--- src/rtl/pipe_hazard_ctrl_if.sv ---
// Control bundle between the RNBIP-2 pipe stages and the hazard controller.
// The pipe drives stage status (master); the controller returns enables (slave).
interface pipe_hazard_ctrl_if #(
    parameter int CNT_W = 16
);
    logic [7:0]       op_s1;
    logic [7:0]       op_s2;
    logic             we_s3;
    logic [2:0]       wa_s3;
    logic             rd_s3;
    logic             pc_load_s3;
    logic             hold;
    logic             pc_en;
    logic             s1_en;
    logic             s2_en;
    logic             s1_flush;
    logic             s2_flush;
    logic             s3_bubble;
    logic             fwd_sel;
    logic [1:0]       state;
    logic [CNT_W-1:0] stall_cnt;
    logic [CNT_W-1:0] flush_cnt;

    modport master (
        output op_s1, op_s2, we_s3, wa_s3, rd_s3, pc_load_s3, hold,
        input  pc_en, s1_en, s2_en, s1_flush, s2_flush, s3_bubble,
        input  fwd_sel, state, stall_cnt, flush_cnt
    );

    modport slave (
        input  op_s1, op_s2, we_s3, wa_s3, rd_s3, pc_load_s3, hold,
        output pc_en, s1_en, s2_en, s1_flush, s2_flush, s3_bubble,
        output fwd_sel, state, stall_cnt, flush_cnt
    );
endinterface

--- src/rtl/pipe_hazard_ctrl.sv ---
// Sequencing/hazard controller for the 3-stage RNBIP-2 pipe.
// Optional macro PIPE_FWD_EN: resolve non-load RAW hazards by forwarding.
module pipe_hazard_ctrl #(
    parameter int CNT_W = 16
) (
    input logic              clk,
    input logic              rst,
    pipe_hazard_ctrl_if.slave bus
);

    typedef enum logic [1:0] {
        RUN   = 2'b00,
        STALL = 2'b01,
        FLUSH = 2'b10,
        HOLD  = 2'b11
    } state_e;

    state_e           state_q, state_d;
    logic [CNT_W-1:0] stall_cnt_q;
    logic [CNT_W-1:0] flush_cnt_q;
    logic             stall_inc, flush_inc;
    logic             raw;
    logic             op_s1_unused;

    logic pc_en_o, s1_en_o, s2_en_o;
    logic s1_flush_o, s2_flush_o, s3_bubble_o, fwd_sel_o;

    // Stage-1 opcode is observed only, kept for a future pre-decode.
    assign op_s1_unused = ^bus.op_s1;

    function automatic logic reads_rn(input logic [7:0] op);
        logic grp_a, grp_b;
        grp_a = op[7:3] inside {5'b00011, 5'b00100, 5'b01000,
                                5'b01010, 5'b01100, 5'b01101};
        grp_b = op[7] && !op[3] && (op[7:4] != 4'hF);
        return grp_a || grp_b;
    endfunction

    assign raw = bus.we_s3 && (bus.wa_s3 == bus.op_s2[2:0])
                 && reads_rn(bus.op_s2);

    // Event resolution: reset > taken transfer > hold > RAW.
    always_comb begin
        pc_en_o     = 1'b1;
        s1_en_o     = 1'b1;
        s2_en_o     = 1'b1;
        s1_flush_o  = 1'b0;
        s2_flush_o  = 1'b0;
        s3_bubble_o = 1'b0;
        fwd_sel_o   = 1'b0;
        stall_inc   = 1'b0;
        flush_inc   = 1'b0;
        state_d     = RUN;
        if (rst) begin
            pc_en_o     = 1'b0;
            s1_en_o     = 1'b0;
            s2_en_o     = 1'b0;
            s1_flush_o  = 1'b1;
            s2_flush_o  = 1'b1;
            s3_bubble_o = 1'b1;
        end else if (bus.pc_load_s3) begin
            s1_flush_o = 1'b1;
            s2_flush_o = 1'b1;
            flush_inc  = 1'b1;
            state_d    = FLUSH;
        end else if (bus.hold) begin
            pc_en_o     = 1'b0;
            s1_en_o     = 1'b0;
            s2_en_o     = 1'b0;
            s3_bubble_o = 1'b1;
            state_d     = HOLD;
        end else begin
            unique case (state_q)
                // Stage 2 holds a NOP or the writer has retired: no RAW.
                FLUSH, STALL: state_d = RUN;
                RUN, HOLD: begin
                    if (raw) begin
`ifdef PIPE_FWD_EN
                        if (bus.rd_s3) begin
                            pc_en_o     = 1'b0;
                            s1_en_o     = 1'b0;
                            s2_en_o     = 1'b0;
                            s3_bubble_o = 1'b1;
                            stall_inc   = 1'b1;
                            state_d     = STALL;
                        end else begin
                            fwd_sel_o = 1'b1;
                        end
`else
                        pc_en_o     = 1'b0;
                        s1_en_o     = 1'b0;
                        s2_en_o     = 1'b0;
                        s3_bubble_o = 1'b1;
                        stall_inc   = 1'b1;
                        state_d     = STALL;
`endif
                    end
                end
                default: state_d = RUN;
            endcase
        end
    end

    // State register and saturating event counters.
    always_ff @(posedge clk) begin
        if (rst) begin
            state_q     <= RUN;
            stall_cnt_q <= '0;
            flush_cnt_q <= '0;
        end else begin
            state_q <= state_d;
            if (stall_inc && (stall_cnt_q != '1))
                stall_cnt_q <= stall_cnt_q + 1'b1;
            if (flush_inc && (flush_cnt_q != '1))
                flush_cnt_q <= flush_cnt_q + 1'b1;
        end
    end

    assign bus.pc_en     = pc_en_o;
    assign bus.s1_en     = s1_en_o;
    assign bus.s2_en     = s2_en_o;
    assign bus.s1_flush  = s1_flush_o;
    assign bus.s2_flush  = s2_flush_o;
    assign bus.s3_bubble = s3_bubble_o;
    assign bus.fwd_sel   = fwd_sel_o;
    assign bus.state     = state_q;
    assign bus.stall_cnt = stall_cnt_q;
    assign bus.flush_cnt = flush_cnt_q;

endmodule

--- src/flat_wrapper.sv ---
// flat-port wrapper written by rule: the top's interface ports become plain ports
module pipe_hazard_ctrl_flat 
#(
    parameter int CNT_W = 16
)
  (clk, rst, bus_op_s1, bus_op_s2, bus_we_s3, bus_wa_s3, bus_rd_s3, bus_pc_load_s3, bus_hold, bus_pc_en, bus_s1_en, bus_s2_en, bus_s1_flush, bus_s2_flush, bus_s3_bubble, bus_fwd_sel, bus_state, bus_stall_cnt, bus_flush_cnt);
  pipe_hazard_ctrl_if #(.CNT_W(CNT_W)) bus_i ();
  input logic clk;
  input logic rst;
  input wire logic [$bits(bus_i.op_s1)-1:0] bus_op_s1;
  input wire logic [$bits(bus_i.op_s2)-1:0] bus_op_s2;
  input wire logic [$bits(bus_i.we_s3)-1:0] bus_we_s3;
  input wire logic [$bits(bus_i.wa_s3)-1:0] bus_wa_s3;
  input wire logic [$bits(bus_i.rd_s3)-1:0] bus_rd_s3;
  input wire logic [$bits(bus_i.pc_load_s3)-1:0] bus_pc_load_s3;
  input wire logic [$bits(bus_i.hold)-1:0] bus_hold;
  output wire logic [$bits(bus_i.pc_en)-1:0] bus_pc_en;
  output wire logic [$bits(bus_i.s1_en)-1:0] bus_s1_en;
  output wire logic [$bits(bus_i.s2_en)-1:0] bus_s2_en;
  output wire logic [$bits(bus_i.s1_flush)-1:0] bus_s1_flush;
  output wire logic [$bits(bus_i.s2_flush)-1:0] bus_s2_flush;
  output wire logic [$bits(bus_i.s3_bubble)-1:0] bus_s3_bubble;
  output wire logic [$bits(bus_i.fwd_sel)-1:0] bus_fwd_sel;
  output wire logic [$bits(bus_i.state)-1:0] bus_state;
  output wire logic [$bits(bus_i.stall_cnt)-1:0] bus_stall_cnt;
  output wire logic [$bits(bus_i.flush_cnt)-1:0] bus_flush_cnt;
  assign bus_i.op_s1 = bus_op_s1;
  assign bus_i.op_s2 = bus_op_s2;
  assign bus_i.we_s3 = bus_we_s3;
  assign bus_i.wa_s3 = bus_wa_s3;
  assign bus_i.rd_s3 = bus_rd_s3;
  assign bus_i.pc_load_s3 = bus_pc_load_s3;
  assign bus_i.hold = bus_hold;
  assign bus_pc_en = bus_i.pc_en;
  assign bus_s1_en = bus_i.s1_en;
  assign bus_s2_en = bus_i.s2_en;
  assign bus_s1_flush = bus_i.s1_flush;
  assign bus_s2_flush = bus_i.s2_flush;
  assign bus_s3_bubble = bus_i.s3_bubble;
  assign bus_fwd_sel = bus_i.fwd_sel;
  assign bus_state = bus_i.state;
  assign bus_stall_cnt = bus_i.stall_cnt;
  assign bus_flush_cnt = bus_i.flush_cnt;
  pipe_hazard_ctrl #(.CNT_W(CNT_W)) u_core (.clk(clk), .rst(rst), .bus(bus_i));
endmodule
--- config.mk ---
export PLATFORM = asap7
export DESIGN_NAME = pipe_hazard_ctrl_flat
export DESIGN_NICKNAME = d
export VERILOG_FILES = /design/src/rtl/pipe_hazard_ctrl_if.sv /design/src/rtl/pipe_hazard_ctrl.sv /design/src/flat_wrapper.sv
export SDC_FILE = /design/constraint.sdc
export NUM_CORES = 1
export LEC_CHECK = 0
export BUFFER_PORTS_ARGS = -buffer_cell BUFx2_ASAP7_75t_R
export CORE_MARGIN = 1.5
export CORE_UTILIZATION = 55
export CORNER = BC
export CTS_BUF_LIST = BUFx16f_ASAP7_75t_R
export DETAILED_ROUTE_END_ITERATION = 8
export PLACE_DENSITY_LB_ADDON = 0.25
export SLEW_MARGIN = 15
export SYNTH_ARGS = -nofsm -noshare
export SYNTH_HDL_FRONTEND = slang
export SYNTH_SLANG_ARGS = --single-unit
--- constraint.sdc ---
# times in ps, capacitances in fF
create_clock -name clk -period 610 [get_ports clk]
set_input_delay 30.5 -clock clk [delete_from_list [all_inputs] [get_ports clk]]
set_output_delay 30.5 -clock clk [all_outputs]
set_load 0.5 [all_outputs]
--- asap7_excerpts/config.mk ---
# From asap7/config.mk (excerpt)
# A value set with ?= is a default, which the design's own settings replace.
export DONT_USE_CELLS          = *x1p*_ASAP7* *xp*_ASAP7*
export DONT_USE_CELLS          += SDF* ICG*
export MIN_ROUTING_LAYER       ?= M2
export MIN_CLK_ROUTING_LAYER   ?= M4
export MAX_ROUTING_LAYER       ?= M7
--- asap7_excerpts/tech.lef ---
# From asap7/lef/asap7_tech_1x_201209.lef (excerpt)
LAYER M2
  TYPE ROUTING ;
  DIRECTION HORIZONTAL ;
  WIDTH 0.018 ;
  PITCH 0.045 0.036 ;
END M2
LAYER M3
  TYPE ROUTING ;
  DIRECTION VERTICAL ;
  PITCH 0.036 ;
  WIDTH 0.018 ;
END M3
LAYER M4
  TYPE ROUTING ;
  DIRECTION HORIZONTAL ;
  PITCH 0.048 ;
  WIDTH 0.024 ;
END M4
LAYER M5
  TYPE ROUTING ;
  DIRECTION VERTICAL ;
  PITCH 0.048 ;
  WIDTH 0.024 ;
END M5
LAYER M6
  TYPE ROUTING ;
  DIRECTION HORIZONTAL ;
  PITCH 0.064 ;
  WIDTH 0.032 ;
END M6
LAYER M7
  TYPE ROUTING ;
  DIRECTION VERTICAL ;
  PITCH 0.064 ;
  WIDTH 0.032 ;
  TYPE ROUTING ;
  DIRECTION VERTICAL ;
END M7
# From asap7/lef/asap7sc7p5t_28_R_1x_220121a.lef (excerpt)
SITE asap7sc7p5t
  CLASS CORE ;
  SIZE 0.054 BY 0.270 ;
END asap7sc7p5t
--- asap7_excerpts/setRC.tcl ---
# From asap7/setRC.tcl (excerpt)
# Resistance in kohm and capacitance in fF, per um of wire. Final timing uses extracted values instead.
set_layer_rc -layer M2 -resistance 4.62311E-02 -capacitance 1.84542E-01
set_layer_rc -layer M3 -resistance 3.63251E-02 -capacitance 1.53955E-01
set_layer_rc -layer M4 -resistance 2.03083E-02 -capacitance 1.89434E-01
set_layer_rc -layer M5 -resistance 1.93005E-02 -capacitance 1.71593E-01
set_layer_rc -layer M6 -resistance 1.18619E-02 -capacitance 1.76146E-01
set_layer_rc -layer M7 -resistance 1.25311E-02 -capacitance 1.47030E-01
set_wire_rc -signal -resistance 3.23151E-02 -capacitance 1.73323E-01
set_wire_rc -clock -resistance 5.13971E-02 -capacitance 1.44549E-01
--- asap7_excerpts/cells.lib ---
/* Parts of the Liberty data used for synthesis and timing (excerpt, values as in the source). It
   holds, for a selection of cell families, the type with the most total area after synthesis of the
   first run. It also covers part of the worst setup path after synthesis of the first run. Some of
   that path's arcs have their delay table, in full. All files have the units and conditions of the
   first. Other cells, attributes and tables are omitted. */
/* asap7/lib/NLDM/asap7sc7p5t_INVBUF_RVT_FF_nldm_220122.lib.gz */
library (asap7sc7p5t_INVBUF_RVT_FF_nldm_211120) {
  delay_model : table_lookup;
  capacitive_load_unit (1,ff);
  leakage_power_unit : "1pW";
  time_unit : "1ps";
  voltage_unit : "1V";
  input_threshold_pct_fall : 50;
  input_threshold_pct_rise : 50;
  nom_temperature : 0;
  nom_voltage : 0.77;
  output_threshold_pct_fall : 50;
  output_threshold_pct_rise : 50;
  slew_lower_threshold_pct_fall : 10;
  slew_lower_threshold_pct_rise : 10;
  slew_upper_threshold_pct_fall : 90;
  slew_upper_threshold_pct_rise : 90;
  operating_conditions (PVT_0P77V_0C) {
    process : 1;
    temperature : 0;
    voltage : 0.77;
  }
  lu_table_template (delay_template_7x7_x1) {
    variable_1 : input_net_transition;
    variable_2 : total_output_net_capacitance;
  }
  cell (BUFx6f_ASAP7_75t_R) {
    area : 0.1458;
    pin (Y) {
      direction : output;
      function : "A";
      max_capacitance : 184.32;
      timing () {
        related_pin : "A";
        timing_sense : positive_unate;
        timing_type : combinational;
        cell_fall (delay_template_7x7_x1) {
          index_1 ("5, 10, 20, 40, 80, 160, 320");
          index_2 ("2.88, 5.76, 11.52, 23.04, 46.08, 92.16, 184.32");
          values ( \
            "11.6621, 13.293, 16.0337, 20.8956, 30.1405, 48.369, 84.7359", \
            "13.3651, 14.9841, 17.745, 22.5971, 31.841, 50.0699, 86.4332", \
            "16.4406, 18.0847, 20.795, 25.6444, 34.9128, 53.1437, 89.5148", \
            "20.8547, 22.59, 25.426, 30.38, 39.6808, 57.9089, 94.2168", \
            "27.0463, 28.9333, 31.9833, 37.1106, 46.4456, 64.7215, 101.006", \
            "35.7222, 37.8226, 41.1084, 46.4533, 55.8543, 74.0139, 110.301", \
            "48.2373, 50.5824, 54.2681, 60.1279, 69.7688, 87.9994, 124.265" \
          );
        }
      }
    }
    pin (A) {
      direction : input;
      capacitance : 1.33316;
    }
  }
  cell (INVx1_ASAP7_75t_R) {
    area : 0.04374;
    leakage_power () {
      value : 32.6162;
    }
    pin (Y) {
      direction : output;
      function : "!A";
      max_capacitance : 46.08;
    }
    pin (A) {
      direction : input;
      capacitance : 0.683716;
    }
  }
}
/* asap7/lib/NLDM/asap7sc7p5t_SIMPLE_RVT_FF_nldm_211120.lib.gz */
library (asap7sc7p5t_SIMPLE_RVT_FF_nldm_250407) {
  lu_table_template (delay_template_7x7) {
    variable_1 : input_net_transition;
    variable_2 : total_output_net_capacitance;
  }
  cell (AND3x1_ASAP7_75t_R) {
    area : 0.08748;
    cell_leakage_power : 64.4823;
    leakage_power () {
      value : 64.4823;
    }
    pin (Y) {
      direction : output;
      function : "(A * B * C)";
      max_capacitance : 46.08;
    }
    pin (A) {
      direction : input;
      capacitance : 0.653322;
    }
    pin (B) {
      direction : input;
      capacitance : 0.612447;
    }
    pin (C) {
      direction : input;
      capacitance : 0.645417;
    }
  }
  cell (NAND2x1_ASAP7_75t_R) {
    area : 0.08748;
    cell_leakage_power : 73.0228;
    leakage_power () {
      value : 73.0228;
    }
    pin (Y) {
      direction : output;
      function : "(!A) + (!B)";
      max_capacitance : 46.08;
    }
    pin (A) {
      direction : input;
      capacitance : 1.07898;
    }
    pin (B) {
      direction : input;
      capacitance : 1.08055;
    }
  }
  cell (OR4x2_ASAP7_75t_R) {
    area : 0.11664;
    pin (Y) {
      direction : output;
      function : "(A) + (B) + (C) + (D)";
      max_capacitance : 92.16;
      timing () {
        related_pin : "C";
        timing_sense : positive_unate;
        timing_type : combinational;
        cell_fall (delay_template_7x7) {
          index_1 ("5, 10, 20, 40, 80, 160, 320");
          index_2 ("1.44, 2.88, 5.76, 11.52, 23.04, 46.08, 92.16");
          values ( \
            "31.1404, 34.4198, 39.6615, 48.251, 63.0678, 90.5529, 144.235", \
            "32.0426, 35.3186, 40.5636, 49.1541, 63.989, 91.433, 145.147", \
            "33.772, 37.0467, 42.2917, 50.8846, 65.7045, 93.1941, 146.891", \
            "37.1491, 40.4303, 45.6838, 54.2735, 69.1358, 96.5985, 150.297", \
            "42.4906, 45.891, 51.3268, 60.1022, 75.159, 102.717, 156.422", \
            "51.7701, 55.3121, 60.8943, 69.8834, 85.1029, 112.961, 166.775", \
            "67.8466, 71.6508, 77.6112, 86.9934, 102.537, 130.508, 184.479" \
          );
        }
      }
    }
    pin (A) {
      direction : input;
      capacitance : 0.656953;
    }
    pin (B) {
      direction : input;
      capacitance : 0.61397;
    }
    pin (C) {
      direction : input;
      capacitance : 0.611683;
    }
    pin (D) {
      direction : input;
      capacitance : 0.629715;
    }
  }
}
/* asap7/lib/NLDM/asap7sc7p5t_SEQ_RVT_FF_nldm_220123.lib */
library (asap7sc7p5t_SEQ_RVT_FF_nldm_220123) {
  cell (DFFHQNx1_ASAP7_75t_R) {
    area : 0.2916;
    leakage_power () {
      value : 150.698;
    }
    pin (QN) {
      direction : output;
      function : "IQN";
      max_capacitance : 46.08;
    }
    pin (CLK) {
      direction : input;
      capacitance : 0.52201;
    }
    pin (D) {
      direction : input;
      capacitance : 0.62135;
    }
    ff (IQN,IQNN) {
      clocked_on : "CLK";
      next_state : "!D";
    }
  }
}
The excerpt's cells in the synthesized netlist of the first run.
Instances and area: DFFHQNx1 (number 34, area 9.914 um^2); INVx1 (number 42, area 1.837 um^2); AND3x1 (number 18, area 1.575 um^2); NAND2x1 (number 13, area 1.137 um^2); OR4x2 (number 7, area 0.816 um^2); BUFx6f (number 3, area 0.437 um^2); types not in the excerpt (29) (number 124, area 13.370 um^2); all cells (number 241, area 29.087 um^2).

Slew, load and delay along the worst setup path after synthesis of the first run. No wires, ideal clock.

Path kind: register to register. Launch clock arrival: 0.0 ps.

Arcs: DFFHQNx1 (arc CLK -> QN, edge in and out rise -> fall, slew at the input 0.0 ps, output load 4.65 fF, cell delay 45.5 ps, output arrival 45.5 ps); OR5x1 (arc B -> Y, edge in and out fall -> fall, slew at the input 33.0 ps, output load 1.33 fF, cell delay 36.0 ps, output arrival 81.5 ps); BUFx6f (arc A -> Y, edge in and out fall -> fall, slew at the input 15.0 ps, output load 7.41 fF, cell delay 17.3 ps, output arrival 98.8 ps); OR4x2 (arc C -> Y, edge in and out fall -> fall, slew at the input 9.9 ps, output load 5.22 fF, cell delay 39.6 ps, output arrival 138.4 ps); NOR2x2 (arc B -> Y, edge in and out fall -> rise, slew at the input 22.1 ps, output load 3.13 fF, cell delay 12.8 ps, output arrival 151.1 ps); BUFx6f (arc A -> Y, edge in and out rise -> rise, slew at the input 16.4 ps, output load 7.83 fF, cell delay 17.1 ps, output arrival 168.3 ps); OR4x2 (arc D -> Y, edge in and out rise -> rise, slew at the input 11.4 ps, output load 1.08 fF, cell delay 14.2 ps, output arrival 182.5 ps); OAI21x1 (arc A2 -> Y, edge in and out rise -> fall, slew at the input 6.8 ps, output load 0.43 fF, cell delay 5.8 ps, output arrival 188.3 ps); OA211x2 (arc B -> Y, edge in and out fall -> fall, slew at the input 11.7 ps, output load 0.62 fF, cell delay 26.1 ps, output arrival 214.4 ps).

Data arrival time: 214.4 ps. Required time: 599.8 ps. Path slack: 385.5 ps.

==> impl_metrics.ini, run 1 <==
[run_status]
status = complete, no violations

[clocking]
cts_resized = 0
clock-sinks = 34
path_clk_slew_ps = 8
cts_setup_buffers = 0
cts_tree = built
worstSkewPairLatency_ps = 32
h-tree-depth = 2
hold_buffers = 0
numCtsBuffers = 5
cts.path.max_buffers = 2
cts_root_buffer = BUFx16f

[floorplanning]
die_width_um = 10.3
rows = 26
coreArea_um2 = 50.8
die_h_um = 10.3
io_pins = 66
dieArea_um2 = 106
initial_core_util_pct = 57.3

[grt]
grt_pass1_wl_um = 930
grt_util_all_layers_pct = 6.62
grt-ovfl-total = 0
grt_pass1_vias = 2019
grt_max_degree = 27

[timing]
finalHoldViolations = 0
fin_crit_sh_pct = 41.6
fin_tns_setup_ps = 0
finalSetupViolations = 0
fin_worst_skew_ps = 2.15
slew_violations = 0
rsz0062_at_grt = no
max_freq_ghz = 3.94
worst_pin_slew_ps = 132
layout_min_cycle_time_ps = 254
slew_headroom_pct = 58.6

[place]
io_buffers = 55
place_area_um2 = 33.4
gp_congestion = 0.522
hpwl_um = 438

[synthesis]
synth_compound_gate_area_share_pct = 14.8
async_reset_ff_share_pct = 0
synthXorXnorAreaFrac_pct = 3.86
synth_area_um2 = 29.1
synth_top_area_share_pct = 34.1
yosys.area_share.simple_pct = 36.5
dominantRegCellSynth = DFFHQNx1
synth_fp_nets = 266
synth-seq-cells = 34
synth_fa_ha_area_share_pct = 0
ys_types = 35
avgSynthCellArea_um2 = 0.121
yosys.area.top_type = DFFHQNx1
synth_cells = 241
ys_warn_count = 1
ys_seq_area_share_pct = 34.1
synthTopCellsByArea = DFFHQNx1 (34%), INVx1 (6.3%), AND3x1 (5.4%), NAND2x1 (3.9%), OR3x1 (3.9%)
synth_comb_area_leader = simple AND/OR/NAND/NOR gates

[detailed_routing]
top_layer = M5
first_pass_iters = 2
drt-m2-wl_um = 232
routed-wl-m4_um = 63
vias_per_cell = 6.63
wl_m3_um = 262
routedWlPerCell_um = 1.68
drt-total-wl_um = 576
drtAntennaViolNets = 0
post-route-drc-count = 0
vias = 2267
drtIter0Drc = 48

[worst_setup_path]
crit_type = in2reg
crit_path_max_fanout = 26
critical_path.slowest_cell = INVx1
end_kind = flop
worst_path_largest_cell_delay_ps = 75
path_cells = BUFx2 -> INVx1 -> AND5x1 -> OAI21x1 -> OR3x4 -> AO21x1
start_kind = input pin
cp.required_ps = 635
cp.arrival_ps = 279

[power_and_ir_drop]
leakage_uw = 0.0223
total_power_uw = 215
power_density_nw_per_um2 = 6130
peakVddDrop_v = 0.00197

[finish]
layout.nets = 314
final_layout_size_suffix_gt1_share_pct = 36.6
stdcell_area_um2 = 35.1
diodes = 0
area_growth_pct = 20.8
final_util_pct = 69.1

[run]
maxCapViolations = 0

[hold_path]
hold_class = in2reg
[flip-flops by register name, indices dropped and copies added (netlist names)]
| signal | count |
|---|---|
| u_core.bus.flush_cnt | 16 |
| u_core.bus.stall_cnt | 16 |
| u_core.bus.state | 2 |
[cells in the final DEF, fill, tap and decap left out, types with 3 or more instances in the layout]
| cell | Yosys | layout |
|---|---|---|
| AOI21x1 | 6 | 6 |
| AO21x1 | 11 | 11 |
| XNOR2x2 | 7 | 7 |
| OR4x1 | 7 | 7 |
| DFFHQNx1 | 34 | 34 |
| NOR3x1 | 3 | 3 |
| OA21x2 | 3 | 3 |
| AND3x1 | 18 | 18 |
| OR4x2 | 7 | 7 |
| AND2x2 | 3 | 3 |
| OAI21x1 | 8 | 8 |
| INVx1 | 42 | 43 |
| BUFx2 | 10 | 55 |
| NAND2x1 | 13 | 13 |
| AND5x1 | 3 | 3 |
| NOR2x1 | 11 | 11 |
| OR2x2 | 10 | 10 |
| BUFx16f | 0 | 5 |
| OR3x1 | 13 | 13 |
| OR5x1 | 8 | 8 |
[cells by family (layout without fill, tap and decap cells)]
family	count (synthesis)	after routing
compound gates	36	36
xor+xnor	7	7
buf+inv	56	105
flops	34	34
other cells	1	1
simple gates	107	107
[layer usage]
layer	up-vias	global-route usage (%)
M5	0	2.08
M1	908	-
M4	31	3.68
M6	0	0
M2	1189	14.3
M7	-	0
M3	139	12.3
[final timing paths]
check | to | depth (start not counted) | slack (ps) | start
max | u_core.bus.stall_cnt[1] | 6 | 356 | rst
min | u_core.bus.state[1] | 2 | 18 | bus_hold
max reg2reg | u_core.bus.stall_cnt[6] | 6 | 364 | u_core.bus.stall_cnt[1]
min reg2reg | u_core.bus.stall_cnt[15] | 1 | 42 | u_core.bus.stall_cnt[15]
[worst max-delay path, delay by kind of cell]
family	cells	cell delay, ps
buffers and inverters	2	108
AND/OR/NAND/NOR	2	88
AO/OA/AOI/OAI	2	46
[synth_stat cells (3+ instances only)]
cell type and count:
OR4x2 7, NAND2x1 13, OR4x1 7, INVx1 42, OR5x1 8, OR2x2 10
AOI21x1 6, OR3x1 13, OAI21x1 8, NOR3x1 3, XNOR2x2 7, BUFx6f 3
DFFHQNx1 34, AO21x1 11, OA21x2 3, AND2x2 3, BUFx2 10, AND3x1 18
NOR2x1 11, AND5x1 3
[power breakdown]
part / internal, uW / switching (uW) / leakage (uW)
clock: 75.8 / 37.7 / 0.00171
sequential: 85.7 / 0.927 / 0.00559
combinational: 7.28 / 7.63 / 0.0150
total: 169 / 46.3 / 0.0223
[per-stage QoR]
stage | instances | hold slack (ps) | setup slack, ps
detailed placement | 334 | 41.6 | 324
finish | 342 | 17.7 | 356
CTS | 342 | 17.6 | 357
global placement | 334 | 41.5 | 324
global route | 342 | 16.2 | 346
floorplan | 241 | 35.6 | 385
[area by class of cell]
cell class              instances  area, um2
clock buffers                   5       1.60
fillers                       276       15.7
tie cells                       1     0.0437
multi-input cells             150       16.0
well taps                      52       1.52
clock inverters                 3      0.160
flip-flops and latches         34       9.91
inverters                      42       1.84
repair buffers                 55       4.01
Note: power is estimated with default switching activity, not from simulation.
==> run 2, diff against run 1 <==
- CORE_UTILIZATION: 55 -> 53
- clock period: 610 -> 260 ps (I/O delays scaled with it)
==> impl_metrics.ini, run 2 (synthesis gave the netlist of run 1 again) <==
[worst_setup_path]
end_kind = flop
crit_path_max_fanout = 13
start_kind = flop
crit_type = reg2reg
cp.arrival_ps = 258
cp.required_ps = 286

[detailed_routing]
top_layer = M5
routedWlPerCell_um = 1.72
routed-wl-m4_um = 58
drt-total-wl_um = 596
post-route-drc-count = 0
wl_m3_um = 267
vias = 2294
first_pass_iters = 2
drtIter0Drc = 45
drtAntennaViolNets = 0
drt-m2-wl_um = 253
vias_per_cell = 6.63

[floorplanning]
die_width_um = 10.4
io_pins = 66
rows = 26
dieArea_um2 = 108
initial_core_util_pct = 56.4
die_h_um = 10.4
coreArea_um2 = 51.6

[timing]
fin_crit_sh_pct = 89.2
slew_violations = 0
rsz0062_at_grt = no
finalHoldViolations = 0
finalSetupViolations = 0
fin_worst_skew_ps = 1.93
slew_headroom_pct = 79.1
worst_pin_slew_ps = 67.0
max_freq_ghz = 4.31
layout_min_cycle_time_ps = 232
fin_tns_setup_ps = 0

[grt]
grt_pass1_vias = 2037
grt-ovfl-total = 0
grt_util_all_layers_pct = 6.53
grt_max_degree = 26
grt_pass1_wl_um = 940

[place]
gp_congestion = 0.522
io_buffers = 55
place_area_um2 = 33.6
hpwl_um = 442

[clocking]
cts_root_buffer = BUFx16f
cts_tree = built
path_clk_slew_ps = 8
worstSkewPairLatency_ps = 31
h-tree-depth = 2
cts.path.max_buffers = 2
cts_resized = 0
numCtsBuffers = 5
clock-sinks = 34

[finish]
area_growth_pct = 22.1
mostFrequentLayoutCell = BUFx2
diodes = 0
stdcell_area_um2 = 35.5
fillers = 302
final_cell_mix = BUFx2 (56), INVx1 (42), DFFHQNx1 (34), AND3x1 (18)
final_layout_size_suffix_gt1_share_pct = 37.8
layout.nets = 318

[power_and_ir_drop]
leakage_uw = 0.0227
power_density_nw_per_um2 = 14400
peakVddDrop_v = 0.00550

[run]
maxCapViolations = 0

[hold_path]
hold_class = in2reg

[run_status]
status = complete, no violations
[run 2: final timing paths]
kind                                          startpoint                       end  slack (ps)  cells past startpoint
worst max-delay path             u_core.bus.stall_cnt[5]   u_core.bus.stall_cnt[9]          28                      6
worst min-delay path                      bus_pc_load_s3       u_core.bus.state[1]           9                      2
worst max register to register   u_core.bus.stall_cnt[5]   u_core.bus.stall_cnt[9]          28                      6
worst min register to register  u_core.bus.stall_cnt[15]  u_core.bus.stall_cnt[15]          44                      1
[run 2: cell type report]
cell class              count  area [um2]  area share (%)
tie cells                   1      0.0437           0.123
well taps                  52        1.52            4.27
flip-flops and latches     34        9.91            27.9
clock inverters             3       0.204           0.575
clock buffers               5        1.60            4.52
multi-input cells         150        16.0            45.2
inverters                  42        1.84            5.17
repair buffers             59        4.34            12.2
[run 2: stage by stage]
stage               utilization, %  cells  setup WS [ps]  hold WS, ps  total power, uW
finish                        68.9    346           28.0         8.75              510
global route                  68.9    346           23.6         7.50              520
CTS                           68.7    345           31.3        0.258              511
detailed placement            65.2    337           31.3         32.9              244
global placement              65.2    337           32.9         32.6              243
floorplan                        -    241           35.5         18.1              232
[run 2: worst max-delay path, stage by stage (launching register included)]
cell,delay (ps)
DFFHQNx1,56
OR5x1,45
OR4x2,43
NOR2x2,25
NOR3x1,23
AO21x1,19
AND3x2,13
[run 2: timing repair]
action	CTS	global route
hold endpoints to repair	0	1
setup buffers	0	0
hold buffers	0	1
[run 2: where the power goes]
part           leakage (uW)  internal (uW)  switching [uW]
clock               0.00176            180            90.5
sequential          0.00559            201            2.14
combinational        0.0154           18.0            18.4
[run 2: metal layers]
metal  global-route usage, %  vias up
M2                      15.1     1216
M5                      1.52        0
M6                         0        0
M7                         0        -
M3                      12.0      135
M1                         -      916
M4                      3.23       27
